### config.mk
export PLATFORM = ihp-sg13g2
export DESIGN_NAME = dac_reg_spi_responder
export DESIGN_NICKNAME = d
export VERILOG_FILES = /design/src/rtl/dac_reg_spi_responder_pkg.sv /design/src/rtl/dac_reg_spi_responder_spi_in_sync.sv /design/src/rtl/dac_reg_spi_responder.sv
export SDC_FILE = /design/constraint.sdc
export NUM_CORES = 1
export LEC_CHECK = 0
export BUFFER_PORTS_ARGS = -buffer_cell sg13g2_buf_4
export CAP_MARGIN = 0
export CORE_ASPECT_RATIO = 0.8
export CORE_MARGIN = 20
export CORE_UTILIZATION = 27
export CTS_BUF_LIST = sg13g2_buf_4 sg13g2_buf_8
export CTS_CLUSTER_DIAMETER = 60
export DETAILED_ROUTE_END_ITERATION = 10
export PLACE_DENSITY = 0.42
export SLEW_MARGIN = 30
export SYNTH_ARGS = -nofsm -noshare
export SYNTH_HDL_FRONTEND = slang
export SYNTH_HIERARCHICAL = 1
export SYNTH_SLANG_ARGS = --single-unit
### constraint.sdc
create_clock -name clk -period 3.47 [get_ports clk]
set_input_delay 0.694 -clock clk [delete_from_list [all_inputs] [get_ports clk]]
set_output_delay 0.694 -clock clk [all_outputs]
set_load 0.02 [all_outputs]
### src/rtl/dac_reg_spi_responder_pkg.sv
// Shared encodings for the DAC/register SPI responder: chip-select patterns,
// range codes and the responder FSM state type.
package dac_reg_spi_responder_pkg;

  localparam logic [1:0] CS_NONE = 2'b11;
  localparam logic [1:0] CS_DAC  = 2'b01;
  localparam logic [1:0] CS_REG  = 2'b10;
  localparam logic [1:0] CS_BOTH = 2'b00;

  localparam logic [2:0] DIAP_5V  = 3'b001;
  localparam logic [2:0] DIAP_10V = 3'b010;
  localparam logic [2:0] DIAP_20V = 3'b100;

  typedef enum logic [1:0] {
    ST_IDLE  = 2'd0,
    ST_SHIFT = 2'd1,
    ST_HOLD  = 2'd2,
    ST_ERROR = 2'd3
  } state_e;

  typedef enum logic {
    TGT_DAC = 1'b0,
    TGT_REG = 1'b1
  } tgt_e;

endpackage

### src/rtl/dac_reg_spi_responder_spi_in_sync.sv
// Brings sck, mosi and cs_n into the clk domain through SYNC_STAGES flops and
// derives single-cycle edge pulses for sck and the cs_n falling edge.
module spi_in_sync
  import dac_reg_spi_responder_pkg::*;
#(
  parameter int SYNC_STAGES = 2
) (
  input  logic       clk,
  input  logic       rst,
  input  logic       sck_i,
  input  logic       mosi_i,
  input  logic [1:0] cs_n_i,
  output logic       sck_rise_o,
  output logic       sck_fall_o,
  output logic       mosi_o,
  output logic [1:0] cs_n_o,
  output logic       cs_fall_o
);

  // Per-stage bundle: {cs_n[1:0], mosi, sck}
  logic [3:0] sync_q [SYNC_STAGES];
  logic [3:0] last;
  logic       sck_prev_q;
  logic [1:0] cs_prev_q;

  // cs_n resets to 00 ("bus not known idle"), so a select already held low
  // through reset is never mistaken for a new frame start.
  always_ff @(posedge clk) begin
    if (rst) begin
      for (int i = 0; i < SYNC_STAGES; i++) sync_q[i] <= 4'b0000;
      sck_prev_q <= 1'b0;
      cs_prev_q  <= CS_BOTH;
    end else begin
      sync_q[0] <= {cs_n_i, mosi_i, sck_i};
      for (int i = 1; i < SYNC_STAGES; i++) sync_q[i] <= sync_q[i-1];
      sck_prev_q <= last[0];
      cs_prev_q  <= last[3:2];
    end
  end

  assign last       = sync_q[SYNC_STAGES-1];
  assign sck_rise_o = last[0] & ~sck_prev_q;
  assign sck_fall_o = ~last[0] & sck_prev_q;
  assign mosi_o     = last[1];
  assign cs_n_o     = last[3:2];
  assign cs_fall_o  = (cs_prev_q == CS_NONE) && (last[3:2] != CS_NONE);

endmodule

### src/rtl/dac_reg_spi_responder.sv
// SPI mode-0 target for the DAC/register link: shifts in MSB-first frames,
// commits complete frames to the DAC code or range/key register, reads back the old value.
module dac_reg_spi_responder
  import dac_reg_spi_responder_pkg::*;
#(
  parameter int                    DATA_WIDTH   = 8,
  parameter int                    SYNC_STAGES  = 2,
  parameter logic [DATA_WIDTH-1:0] DAC_RST_CODE = 8'h80
) (
  input  logic                  clk,
  input  logic                  rst,
  input  logic                  sck_i,
  input  logic                  mosi_i,
  output logic                  miso_o,
  input  logic [1:0]            cs_n_i,
  output logic [DATA_WIDTH-1:0] dac_code_o,
  output logic                  dac_update_o,
  output logic [2:0]            diap_o,
  output logic [4:0]            keys_o,
  output logic                  reg_update_o,
  output logic                  frame_err_o,
  output state_e                state_o
);

  localparam int CW = $clog2(DATA_WIDTH + 1);

  logic       sck_rise, sck_fall, mosi_s, cs_fall;
  logic [1:0] cs_s;

  spi_in_sync #(.SYNC_STAGES(SYNC_STAGES)) u_sync (
    .clk        (clk),
    .rst        (rst),
    .sck_i      (sck_i),
    .mosi_i     (mosi_i),
    .cs_n_i     (cs_n_i),
    .sck_rise_o (sck_rise),
    .sck_fall_o (sck_fall),
    .mosi_o     (mosi_s),
    .cs_n_o     (cs_s),
    .cs_fall_o  (cs_fall)
  );

  state_e                state_q, state_d;
  tgt_e                  tgt_q, tgt_d;
  logic [CW-1:0]         bit_cnt_q;
  logic [DATA_WIDTH-1:0] rx_q, tx_q, dac_code_q;
  logic [2:0]            diap_q;
  logic [4:0]            keys_q;
  logic                  commit_dac_q, commit_reg_q;
  logic                  dac_update_q, reg_update_q, frame_err_q;

  logic                  load_tx, rx_shift, tx_shift, err_d;
  logic                  commit_dac_d, commit_reg_d;
  logic [1:0]            own_cs;

  always_ff @(posedge clk) begin
    if (rst) begin
      state_q <= ST_IDLE;
      tgt_q   <= TGT_DAC;
    end else begin
      state_q <= state_d;
      tgt_q   <= tgt_d;
    end
  end

  always_comb begin
    state_d      = state_q;
    tgt_d        = tgt_q;
    load_tx      = 1'b0;
    rx_shift     = 1'b0;
    tx_shift     = 1'b0;
    err_d        = 1'b0;
    commit_dac_d = 1'b0;
    commit_reg_d = 1'b0;
    own_cs       = (tgt_q == TGT_DAC) ? CS_DAC : CS_REG;
    unique case (state_q)
      ST_IDLE: begin
        if (cs_fall) begin
          if (cs_s == CS_DAC) begin
            state_d = ST_SHIFT;
            tgt_d   = TGT_DAC;
            load_tx = 1'b1;
          end else if (cs_s == CS_REG) begin
            state_d = ST_SHIFT;
            tgt_d   = TGT_REG;
            load_tx = 1'b1;
          end else begin
            state_d = ST_ERROR;
          end
        end
      end
      ST_SHIFT: begin
        if (cs_s == CS_NONE) begin
          err_d   = 1'b1;
          state_d = ST_IDLE;
        end else if (cs_s != own_cs) begin
          state_d = ST_ERROR;
        end else begin
          if (sck_rise) begin
            rx_shift = 1'b1;
            if (bit_cnt_q == CW'(DATA_WIDTH - 1)) state_d = ST_HOLD;
          end
          if (sck_fall) tx_shift = 1'b1;
        end
      end
      ST_HOLD: begin
        // The commit itself lands one cycle later, from the commit_*_q flags.
        if (cs_s == CS_NONE) begin
          commit_dac_d = (tgt_q == TGT_DAC);
          commit_reg_d = (tgt_q == TGT_REG);
          state_d      = ST_IDLE;
        end else if (cs_s != own_cs || sck_rise) begin
          state_d = ST_ERROR;
        end
      end
      ST_ERROR: begin
        if (cs_s == CS_NONE) begin
          err_d   = 1'b1;
          state_d = ST_IDLE;
        end
      end
      default: state_d = ST_IDLE;
    endcase
  end

  always_ff @(posedge clk) begin
    if (rst) begin
      bit_cnt_q    <= '0;
      rx_q         <= '0;
      tx_q         <= '0;
      dac_code_q   <= DAC_RST_CODE;
      diap_q       <= 3'b000;
      keys_q       <= 5'b00000;
      commit_dac_q <= 1'b0;
      commit_reg_q <= 1'b0;
      dac_update_q <= 1'b0;
      reg_update_q <= 1'b0;
      frame_err_q  <= 1'b0;
    end else begin
      if (load_tx) begin
        bit_cnt_q <= '0;
        tx_q      <= (tgt_d == TGT_DAC) ? dac_code_q : DATA_WIDTH'({diap_q, keys_q});
      end
      if (rx_shift) begin
        rx_q      <= {rx_q[DATA_WIDTH-2:0], mosi_s};
        bit_cnt_q <= bit_cnt_q + 1'b1;
      end
      if (tx_shift) tx_q <= {tx_q[DATA_WIDTH-2:0], 1'b0};
      commit_dac_q <= commit_dac_d;
      commit_reg_q <= commit_reg_d;
      dac_update_q <= commit_dac_q;
      reg_update_q <= commit_reg_q;
      frame_err_q  <= err_d;
      if (commit_dac_q) dac_code_q <= rx_q;
      // Range bits are stored as received; one-hot is the host's responsibility.
      if (commit_reg_q) begin
        diap_q <= rx_q[DATA_WIDTH-1 -: 3];
        keys_q <= rx_q[4:0];
      end
    end
  end

  assign miso_o       = tx_q[DATA_WIDTH-1];
  assign dac_code_o   = dac_code_q;
  assign dac_update_o = dac_update_q;
  assign diap_o       = diap_q;
  assign keys_o       = keys_q;
  assign reg_update_o = reg_update_q;
  assign frame_err_o  = frame_err_q;
  assign state_o      = state_q;

endmodule
Word level (Yosys, flattened, before mapping)
Memories as Yosys holds them, arrays and structs flattened.
Index checks and enable logic that the tools add are counted.
{"block": "word_totals", "ff_bits": 47, "output_inout_bits": 22, "wordCells": 92, "latchBits": 0, "memories": 1, "mem_bits_ro": 0, "ramBits": 8}
{"block": "classes", "n_bitwise": 10, "n_reduce_logical": 10, "magnitude_cmp": 0, "eq_ne": 15, "add_sub_neg": 1, "shifts": 0, "mux": 39, "div_mod_pow": 0, "multipliers": 0}
{"memory": "u_sync.sync_q", "words": 2, "width": 4, "rd": 2, "rd_ports_with_merged_regs": 0, "wr": 2, "line": "dac_reg_spi_responder_spi_in_sync.sv:21", "rtl": "logic [3:0] sync_q [SYNC_STAGES];"}
{"op": "8-bit two-way mux", "count": 3}
{"op": "2-bit two-way mux", "count": 11}
{"op": "1-bit two-way mux", "count": 20}
{"op": "4-bit two-way mux", "count": 4}
{"op": "2-bit == test (second input constant)", "count": 5}
{"op": "4-bit inequality test (second input constant)", "count": 2}
{"op": "2-bit case mux with 4 select lines", "count": 1}
{"op": "2-bit inequality test (second input constant)", "count": 3}
{"op": "1-bit NOT", "count": 6}
{"op": "2-bit OR reduction", "count": 3}
{"op": "5-bit AND reduction", "count": 1}
{"op": "4-bit by 1-bit adder with 4-bit output (second input constant)", "count": 1}
{"op": "2-bit by 1-bit == test with 1-bit output (second input constant)", "count": 2}
{"op": "4-bit by 3-bit == test with 1-bit output (second input constant)", "count": 1}
{"op": "2-bit nonzero test", "count": 2}
{"op": "3-bit inequality test (second input constant)", "count": 1}
{"op": "3-bit OR reduction", "count": 1}
{"op": "1-bit bitwise AND", "count": 2}
{"op": "2-bit logical NOT", "count": 1}
{"op": "2-bit inequality test", "count": 1}
{"op": "1-bit OR", "count": 2}
{"op": "1-bit logical AND", "count": 1}
{"op": "1-bit logical OR", "count": 1}

Depth between registers and ports, before layout
Gate-level depths: netlist of the first run.
{"block": "depth", "depth_word": 8, "mapped_depth": 7, "ltp_nobuf": 6}

By module
The synthesis of the first run kept the hierarchy.
{"module": "dac_reg_spi_responder", "area_each_um2": 4180.1, "cells_per_inst": 251, "n_inst": 1}
{"module": "spi_in_sync", "area_each_um2": 776.6, "cells_per_inst": 30, "n_inst": 1}

Least setup slack after synthesis of the first run
Ideal clock, no wire load.
{"block": "synth_timing", "path_type": "input port to flip-flop", "from": "input port rst", "to": "register tx_q[1]", "required_time_ns": 3.354, "setup_ns": 0.116, "setup_slack_ns": 2.076, "arrival_ns": 1.278, "n_path_buf": 2, "stages": 6, "cell_sequence": "buf_1 -> inv_1 -> buf_2 -> nand2_1 -> a221oi_1 -> or3_1"}
{"element": "start, declared", "line": "dac_reg_spi_responder.sv:11", "rtl": "input logic rst,"}
{"element": "end signal, assigned", "line": "dac_reg_spi_responder.sv:142", "rtl": "tx_q <= (tgt_d == TGT_DAC) ? dac_code_q : DATA_WIDTH'({diap_q, keys_q});"}
{"element": "end signal, assigned", "line": "dac_reg_spi_responder.sv:148", "rtl": "if (tx_shift) tx_q <= {tx_q[DATA_WIDTH-2:0], 1'b0};"}
{"element": "end, declared", "line": "dac_reg_spi_responder.sv:46", "rtl": "logic [DATA_WIDTH-1:0] rx_q, tx_q, dac_code_q;"}

Final worst setup path of the first run
{"block": "layout_timing", "from": "register tgt_q", "to": "register tx_q[3]"}
{"block": "layout_between", "elab_chain_cells": 7, "elab_cells_between_ends": 13}
{"element": "start, declared", "line": "dac_reg_spi_responder.sv:44", "rtl": "tgt_e tgt_q, tgt_d;"}
{"element": "start signal, assigned", "line": "dac_reg_spi_responder.sv:62", "rtl": "tgt_q <= tgt_d;"}
{"element": "1-bit two-way mux", "line": "dac_reg_spi_responder.sv:83", "rtl": "end else if (cs_s == CS_REG) begin"}
{"element": "1-bit two-way mux", "line": "dac_reg_spi_responder.sv:79", "rtl": "if (cs_s == CS_DAC) begin"}
{"element": "1-bit two-way mux", "line": "dac_reg_spi_responder.sv:78", "rtl": "if (cs_fall) begin"}
{"element": "1-bit two-way mux", "line": "dac_reg_spi_responder.sv:76", "rtl": "unique case (state_q)"}
{"element": "8-bit two-way mux", "line": "dac_reg_spi_responder.sv:142"}
{"element": "8-bit two-way mux", "line": "dac_reg_spi_responder.sv:140", "rtl": "if (load_tx) begin"}
{"element": "8-bit two-way mux", "line": "dac_reg_spi_responder.sv:148"}
Parallel ways exist; a longest one is shown, timed or not. The select of a mux whose other input is x is not followed.
A chain may end at the register's enable or synchronous reset.

==> results.md, run 1 <==
* Max-Cap Viols at 0
* Worst vdd ir at 3.84 mV
* Grt ovf at 0
* Total track usage at 0.0448
* Post-CTS Hold Buffers at 0
* Min-delay worst type: register to register
* Die width at 191 um
* Reg clk slew, reported paths at 0.03 ns
* DR WL Metal4 at 56 um
* Placeable core area at 17700 um2
* DRC Markers at 0
* #FFs+latches synth at 55
* Initial antenna violation count at 0
* Metal3 routed WL at 4940 um
* Antenna Cells at 0
* Starting Density at 0.280
* Vias per inst at 5.69
* Worst-Margin Slew at 0.471 ns
* Metal2 WL at 4680 um
* Worst setup EP type: register
* Fin nets at 382
* Die ar. at 30900 um2
* WS Path Type: register to register
* Clk buf depth at 2
* Largest net degree at the start of global routing at 9
* RSZ-0062 raised after global routing: false
* Antenna-violating nets left at 0
* Fraction of post-synthesis cell area in the top cell type by area at 0.544
* Avg Cell Area, Syn at 17.6 um2
* Max FO, Critical Path at 8
* # clock sinks at 55
* Synth area leader: dfrbpq_1
* Area growth syn-to-layout at 18.3%
* Tmin final at 1.56 ns
* Endpoints failing hold at 0
* Clock Latency Late Sink at 0.18 ns
* Port Buf Inserts at 27
* Cell Pwr Density at 216 nW/um2
* Fin. max-slew vios at 0
* IO Count at 28
* DRT Pass-1 Iters at 4
* Worst EP arrival at 1.62 ns
* Synth cell types at 31
* Initial detailed-routing violation count at 83
* Post-synthesis sequential area ratio at 0.544
* Tcrit/Tclk final at 0.450
* Min Hold Slack at 0.269 ns
* Clock buffer count from CTS at 9
* Yosys warns at 4
* Most used DFF post-synth: dfrbpq_1
* CP required at 3.53 ns
* First-pass GRT wire length at 15300 um
* Crit path launch type: register
* Status: completed
* Ratio of cells with drive above 1 in the final layout at 0.128
* Leak Pwr at 757 nW
* Post-CTS Setup Bufs at 0
* Row count at 31
* Final core utilization at 0.331
* Pins over their fanout limit at 0
* Root Buffer: buf_8
* CTS tree: built
* DR vias at 2134
* Clock skew at 0.00230 ns
* Cells after Synth at 281
* Most frequent cells after synthesis: dfrbpq_1 (55), nand2_1 (31), a21oi_1 (27)
* Mapped Area at 4960 um2
* H-Tree Depth at 3
* Pwr Total at 1.27 mW
* Slew headroom at 0.812
* Setup violators final at 0
* Post-Place Worst Slack at 1.74 ns
* Vias in the first global route at 2349
* Tap Cells at 0
* Wire per inst at 25.8 um
* GPL Wtd Cong at 0.475
* Top-count cell post-synth: dfrbpq_1
* Setup TNS at 0 ns
* Max Freq at 0.640 GHz
* Die height at 161 um
* Hpwl dp at 7350 um
* Post-CTS Resized at 0
* WL final at 9670 um
* Worst setup margin at 1.91 ns
* Max Used Layer: Metal4
* Ranking of synthesized cells by area: dfrbpq_1 (54%), a21oi_1 (4.9%), nand2_1 (4.5%)
## cell usage in the layout, fill, tap and decap left out
cell / netlist / layout
a21o_1: 3 / 3
a21oi_1: 27 / 27
a221oi_1: 10 / 10
a22oi_1: 7 / 7
and2_1: 3 / 3
and3_1: 1 / 1
and3_2: 1 / 1
and4_1: 1 / 1
buf_1: 11 / 24
buf_4: 0 / 27
buf_8: 2 / 9
dfrbpq_1: 55 / 55
inv_1: 6 / 7
mux2_1: 4 / 4
nand2_1: 31 / 31
nand2b_1: 23 / 23
nand3_1: 11 / 11
nand3b_1: 2 / 2
nand4_1: 1 / 1
nor2_1: 6 / 6
nor2b_1: 8 / 8
nor2b_2: 10 / 10
nor3_1: 19 / 19
nor3_2: 1 / 1
nor4_1: 5 / 5
o21ai_1: 14 / 14
or2_1: 1 / 1
or3_1: 8 / 8
tiehi: 2 / 55
xor2_1: 1 / 1
## power by group
part	switching [mW]	internal (mW)
registers	0.00401	0.864
clock network	0.155	0.192
logic	0.0331	0.0179
total	0.192	1.07
## worst max-delay path: stages, from the launching register on
cell and delay [ns]:
dfrbpq_1 0.23, nand2b_1 0.13, o21ai_1 0.34, buf_1 0.26, buf_1 0.21, a221oi_1 0.12
or3_1 0.15
## per-layer routing
layer   track usage  vias up
Metal3       0.0834       20
Metal4            0        0
Metal1            -     1159
Metal2       0.0968      955
Metal5            0        -
## state kept, by name (all words and copies together), names as in the netlist, 2 cells and up
name              flops
dac_code_o            8
rx_q                  8
tx_q                  8
u_sync/sync_q         8
keys_o                5
bit_cnt_q             4
diap_o                3
state_o               2
u_sync/cs_prev_q      2
## area by class of cell
| type | instances | area (um2) |
|---|---|---|
| clock inverter | 1 | 5.44 |
| fill | 1187 | 11900 |
| tie | 55 | 399 |
| sequential | 55 | 2690 |
| clock buffer | 9 | 212 |
| multi-input combinational | 198 | 1950 |
| inverter | 6 | 32.7 |
| timing repair buffer | 51 | 566 |
## cells by family after synthesis
family,count (synthesis),synth area share
AND/OR/NAND/NOR,132,0.249
AO/OA/AOI/OAI,61,0.127
flip-flops,55,0.544
buffers and inverters,26,0.0597
multiplexers,4,0.0146
other,2,0.00293
XOR/XNOR,1,0.00293
## path summary, 6_finish.rpt
check        slack [ns]  cells past startpoint                      startpoint                              to
max                1.91                      6                tgt_q$_SDFF_PP0_            tx_q[3]$_SDFFE_PP0P_
min                0.27                      1  u_sync/sync_q[0][3]$_SDFF_PP0_  u_sync/sync_q[0][7]$_SDFF_PP0_
max reg2reg        1.91                      6                tgt_q$_SDFF_PP0_            tx_q[3]$_SDFFE_PP0P_
min reg2reg        0.27                      1  u_sync/sync_q[0][3]$_SDFF_PP0_  u_sync/sync_q[0][7]$_SDFF_PP0_
## per-stage QoR
step	cells	cell area [um2]
6_report	375	5860
4_1_cts	375	5860
3_3_place_gp	365	5640
3_5_place_dp	365	5640
2_1_floorplan	334	5340
5_1_grt	375	5860
No activity file was read; power rests on OpenSTA's default activity.
==> inputs of run 2 (changes only) <==
clock period = 1.62 ns   (was 3.47 ns; I/O delays follow)
==> run 2 against run 1 <==
Net effect: critical path depth decreased by 1; die area stayed put; worst hold slack hardly changed; combinational power rose by 110%; final cell count up 0.53%; total power rose by 110%; critical endpoint is now tx_q[4]$_SDFFE_PP0P_; largest power group unchanged; highest routed layer unchanged.
==> results.md, run 2 (synthesized netlist as in run 1, its figures left out) <==
* Starting Density at 0.280 (unchanged)
* Leak Pwr at 758 nW (was 757 nW)
* Total track usage at 0.0416 (was 0.0448)
* WL final at 9090 um (was 9670 um)
* Tcrit/Tclk final at 0.783 (was 0.450)
* Initial detailed-routing violation count at 101 (was 83)
* Sw power at 0.406 mW (was 0.192 mW)
* Clock skew at 0.00346 ns (was 0.00230 ns)
* Post-CTS Hold Buffers at 0 (unchanged)
* Worst vdd ir at 3.59 mV (was 3.84 mV)
* Fin. max-slew vios at 0 (unchanged)
* Reg clk slew, reported paths at 0.03 ns (about the same)
* Largest net degree at the start of global routing at 9 (unchanged)
* Max-Cap Viols at 0 (unchanged)
* Endpoints failing hold at 0 (unchanged)
* Antenna-violating nets left at 0 (unchanged)
* Tap Cells at 0 (unchanged)
* Post-CTS Resized at 0 (unchanged)
* Hpwl dp at 7030 um (was 7350 um)
* Worst-Margin Slew at 0.342 ns (was 0.471 ns)
* Setup violators final at 0 (unchanged)
* Post-Place Worst Slack at 0.370 ns (was 1.74 ns)
* Worst EP arrival at 1.33 ns (was 1.62 ns)
* Status: completed (unchanged)
* Metal3 routed WL at 4520 um (was 4940 um)
* Vias in the first global route at 2265 (was 2349)
* Pwr Total at 2.71 mW (was 1.27 mW)
* Area growth syn-to-layout at 18.6% (was 18.3%)
* # clock sinks at 55 (unchanged)
* Internal at 2.30 mW (was 1.07 mW)
* Root Buffer: buf_8 (unchanged)
* Logic gate share of total power at 0.040 (about the same)
* Tmin final at 1.27 ns (was 1.56 ns)
* Clock Power Share at 0.273 (was 0.274)
* Initial antenna violation count at 0 (unchanged)
* Final core utilization at 0.332 (was 0.331)
* DRT Pass-1 Iters at 4 (unchanged)
* Clock buffer count from CTS at 9 (unchanged)
* IO Count at 28 (unchanged)
* Slew headroom at 0.864 (was 0.812)
* Setup TNS at 0 ns (unchanged)
* DR vias at 2116 (was 2134)
* DRC Markers at 0 (unchanged)
* Sw Share at 0.150 (was 0.152)
* Placeable core area at 17700 um2 (unchanged)
* Clock Latency Late Sink at 0.18 ns (about the same)
* Min-delay worst type: register to register (unchanged)
* Die width at 191 um (unchanged)
* Clk buf depth at 2 (unchanged)
* Max Used Layer: Metal4 (unchanged)
* Pins over their fanout limit at 0 (unchanged)
* Port Buf Inserts at 27 (unchanged)
* Grt ovf at 0 (unchanged)
* Fin nets at 384 (was 382)
* Max Freq at 0.788 GHz (was 0.640 GHz)
* Die ar. at 30900 um2 (unchanged)
* Ratio of cells with drive above 1 in the final layout at 0.133 (was 0.128)
* Post-CTS Setup Bufs at 0 (unchanged)
* CP required at 1.68 ns (was 3.53 ns)
* Die height at 161 um (unchanged)
* Metal2 WL at 4520 um (was 4680 um)
* Worst setup EP type: register (unchanged)
* Most frequent cells in the layout: dfrbpq_1 (55), tiehi (55), nand2_1 (31) (unchanged)
* WS Path Type: register to register (unchanged)
* Row count at 31 (unchanged)
* GPL Wtd Cong at 0.483 (was 0.475)
* H-Tree Depth at 3 (unchanged)
* Antenna Cells at 0 (unchanged)
* CTS tree: built (unchanged)
* Wire per inst at 24.1 um (was 25.8 um)
* Worst setup margin at 0.351 ns (was 1.91 ns)
* Sequential share of power at 0.687 (was 0.685)
* Max FO, Critical Path at 8 (unchanged)
* DR WL Metal4 at 41 um (was 56 um)
* RSZ-0062 raised after global routing: false (unchanged)
* First-pass GRT wire length at 14300 um (was 15300 um)
* Cell Pwr Density at 461 nW/um2 (was 216 nW/um2)
* Crit path launch type: register (unchanged)
* Vias per inst at 5.61 (was 5.69)
==> run 2: cell types whose count changed in the layout (fill, tap and decap cells not counted) <==
cell / delta
buf_2: +2
==> run 2: final timing paths <==
check,start,cells after the start,end,slack [ns]
worst min register to register,u_sync/sync_q[0][2]$_SDFF_PP0_,1,u_sync/sync_q[0][6]$_SDFF_PP0_,0.27
worst min-delay path,u_sync/sync_q[0][2]$_SDFF_PP0_,1,u_sync/sync_q[0][6]$_SDFF_PP0_,0.27
worst max-delay path,u_sync/sync_q[0][7]$_SDFF_PP0_,5,tx_q[4]$_SDFFE_PP0P_,0.35
worst max register to register,u_sync/sync_q[0][7]$_SDFF_PP0_,5,tx_q[4]$_SDFFE_PP0P_,0.35
==> run 2: metrics by stage <==
| stage | cells | cell area [um2] | hold slack, ns |
|---|---|---|---|
| floorplan | 334 | 5340 | 0.256 |
| global placement | 367 | 5660 | 0.260 |
| detailed placement | 367 | 5660 | 0.263 |
| CTS | 377 | 5880 | 0.271 |
| global route | 377 | 5880 | 0.275 |
| finish | 377 | 5880 | 0.270 |
==> run 2: per-layer routing <==
layer | vias to the layer above | track usage
Metal4 | 0 | 0
Metal1 | 1165 | -
Metal5 | - | 0
Metal2 | 945 | 0.0949
Metal3 | 6 | 0.0736
==> run 2: power groups by stage <==
stage,clock (mW),sequential [mW],combinational [mW]
2_1_floorplan,0,1.88,0.0861
3_3_place_gp,0,1.88,0.109
3_5_place_dp,0,1.88,0.109
4_1_cts,0.774,1.86,0.109
5_1_grt,0.820,1.86,0.123
6_report,0.740,1.86,0.109
==> run 2: final cells by class <==
| type | count | area [um2] |
|---|---|---|
| repair buffers | 53 | 584 |
| tie cells | 55 | 399 |
| flip-flops and latches | 55 | 2690 |
| inverters | 6 | 32.7 |
| clock buffers | 9 | 212 |
| multi-input cells | 198 | 1950 |
| fillers | 1182 | 11800 |
| clock inverters | 1 | 5.44 |
==> run 2: critical path, cell delays in order, from the launching register on <==
cell      delay (ns)
dfrbpq_1        0.21
buf_2           0.13
o21ai_1         0.31
buf_1           0.24
a221oi_1        0.12
or3_1           0.15
==> inputs of run 3 (changes only) <==
PLACE_DENSITY = 0.44   (was 0.42)
clock period = 1.1 ns   (was 1.62 ns; I/O delays follow)
==> run 3 against run 2 <==
Net effect: sequential power is 47% higher; maximum frequency is 22% higher; total power is 49% higher; die area stayed put; via count is 2.5% higher; final cell count is 5.0% higher; critical endpoint unchanged; count of clock-buffer cells in the layout stayed put; global-route usage is 0.25 points higher; highest routed layer unchanged; design area is 4.1% higher; critical path depth is 2 higher; utilization is 1.4 points higher.
==> results.md, run 3 (synthesized netlist as in run 1, its figures left out) <==
* Status: completed (unchanged)
* Fin. max-slew vios at 0 (unchanged)
* Antenna Cells at 0 (unchanged)
* CP Cell Sequence: nand2_1 -> a21oi_1 -> inv_1 -> nor2_1 -> buf_4 -> a221oi_1 -> or3_1 (was buf_2 -> o21ai_1 -> buf_1 -> a221oi_1 -> or3_1)
* Pins over their fanout limit at 0 (unchanged)
* Grt Metal2 use at 0.0965 (was 0.0949)
* Worst path slowest cell: dfrbpq_1 (was o21ai_1)
* DR vias at 2169 (was 2116)
* Initial detailed-routing violation count at 117 (was 101)
* Vias per inst at 5.48 (was 5.61)
* Min-delay worst type: input port to register (was register to register)
* WS Path Type: register to register (unchanged)
* GR Util Metal4 at 0 (unchanged)
* Max FO, Critical Path at 8 (unchanged)
* Clock buffer count from CTS at 9 (unchanged)
* Port Buf Inserts at 27 (unchanged)
* Reg clk slew, reported paths at 0.03 ns (about the same)
* Worst vdd ir at 8.59 mV (was 3.59 mV)
* Row count at 31 (unchanged)
* Fillers at 1161 (was 1182)
* GR Layer Usage Metal3 at 0.0810 (was 0.0736)
* RSZ-0062 raised after global routing: false (unchanged)
* Ratio of cells with drive above 1 in the final layout at 0.182 (was 0.133)
* Pwr Total at 4.03 mW (was 2.71 mW)
* DRC Markers at 0 (unchanged)
* Die height at 161 um (unchanged)
* DRT Pass-1 Iters at 4 (unchanged)
* Cell Pwr Density at 659 nW/um2 (was 461 nW/um2)
* Placeable core area at 17700 um2 (unchanged)
* Root Buffer: buf_8 (unchanged)
* Endpoints failing hold at 0 (unchanged)
* Post-Place Worst Slack at -0.0461 ns (was 0.370 ns)
* Hpwl dp at 7390 um (was 7030 um)
* Grt ovf at 0 (unchanged)
* # clock sinks at 55 (unchanged)
* CP required at 1.16 ns (was 1.68 ns)
* Setup violators final at 0 (unchanged)
* Starting Density at 0.280 (unchanged)
* Worst setup EP type: register (unchanged)
* Antenna-violating nets left at 0 (unchanged)
* Die ar. at 30900 um2 (unchanged)
* Max Freq at 0.963 GHz (was 0.788 GHz)
* Clock skew at 0.00449 ns (was 0.00346 ns)
* Initial antenna violation count at 0 (unchanged)
* Worst EP arrival at 1.10 ns (was 1.33 ns)
* Die width at 191 um (unchanged)
* Leak Pwr at 752 nW (was 758 nW)
* Crit path largest cell delay at 0.17 ns (was 0.31 ns)
* Gr busiest metal: Metal2 (unchanged)
* Placed instance count at 383 (was 367)
* Post-CTS Hold Buffers at 0 (unchanged)
* Final non-filler cell total at 396 (was 377)
* Worst setup margin at 0.0618 ns (was 0.351 ns)
* Tap Cells at 0 (unchanged)
* Most frequent cells in the layout: tiehi (55), dfrbpq_1 (53), nand2_1 (31) (was dfrbpq_1 (55), tiehi (55), nand2_1 (31))
* GPL Wtd Cong at 0.473 (was 0.483)
* Clock Latency Late Sink at 0.18 ns (about the same)
* Largest net degree at the start of global routing at 9 (unchanged)
* Fin nets at 403 (was 384)
* Slew headroom at 0.920 (was 0.864)
* Vias in the first global route at 2347 (was 2265)
* Total track usage at 0.0440 (was 0.0416)
* H-Tree Depth at 3 (unchanged)
* Max-Cap Viols at 0 (unchanged)
* Commonest non-fill, non-tap cell in the layout: tiehi
* Clk buf depth at 2 (unchanged)
* WL final at 9670 um (was 9090 um)
* First-pass GRT wire length at 15300 um (was 14300 um)
* Worst-Margin Slew at 0.200 ns (was 0.342 ns)
* CTS tree: built (unchanged)
* Crit path launch type: register (unchanged)
* Tmin final at 1.04 ns (was 1.27 ns)
* Area growth syn-to-layout at 23.5% (was 18.6%)
* Tcrit/Tclk final at 0.944 (was 0.783)
* IO Count at 28 (unchanged)
* Wire per inst at 24.4 um (was 24.1 um)
==> run 3: final cells by class <==
cell class / count / area [um2] / area share
tie: 55 / 399 / 0.0652
sequential: 55 / 2700 / 0.441
multi-input combinational: 198 / 1960 / 0.320
clock buffer: 9 / 212 / 0.0347
timing repair buffer: 72 / 813 / 0.133
clock inverter: 1 / 5.44 / 0.000889
inverter: 6 / 32.7 / 0.00533
==> run 3: report_power, final <==
group	switching, mW	internal, mW
Combinational	0.113	0.0784
Sequential	0.0110	2.73
Clock	0.497	0.606
Total	0.622	3.41
==> run 3: critical path: cells and delay by family, from the launching register on <==
kind / cells / cell delay, ns
flip-flops: 1 / 0.17
buffers and inverters: 2 / 0.22
AO/OA/AOI/OAI: 2 / 0.22
AND/OR/NAND/NOR: 3 / 0.33
==> run 3: what timing repair did <==
item / 4_1_cts / 5_1_grt
pin swaps: 1 / 1
endpoints found under the hold margin: 0 / 0
endpoints found under the setup margin: 15 / 18
setup buffers: 2 / 1
gates resized for setup: 2 / 5
==> run 3: per-layer routing <==
metal	vias to the layer above	wire, um
Metal1	1198	-
Metal3	18	4900
Metal2	953	4710
Metal4	0	61
Metal5	-	0
==> run 3: per-stage QoR <==
step | hold slack (ns) | setup TNS (ns) | area, um2 | util
after floorplan | 0.256 | 0 | 5350 | -
after global placement | 0.261 | 0 | 5860 | 0.331
after detailed placement | 0.262 | -0.230 | 5860 | 0.331
after CTS | 0.182 | 0 | 6100 | 0.344
after global routing | 0.176 | 0 | 6120 | 0.346
final | 0.196 | 0 | 6120 | 0.346
==> run 3: path summary, 6_finish.rpt <==
path / to / cells past startpoint / slack (ns) / from
min: u_sync/sync_q[0][1]$_SDFF_PP0_ / 2 / 0.20 / mosi_i
max reg2reg: tx_q[4]$_SDFFE_PP0P_ / 7 / 0.06 / u_sync/cs_prev_q[1]$_SDFF_PP0_
max: tx_q[4]$_SDFFE_PP0P_ / 7 / 0.06 / u_sync/cs_prev_q[1]$_SDFF_PP0_
min reg2reg: u_sync/sync_q[0][6]$_SDFF_PP0_ / 1 / 0.26 / u_sync/sync_q[0][2]$_SDFF_PP0_
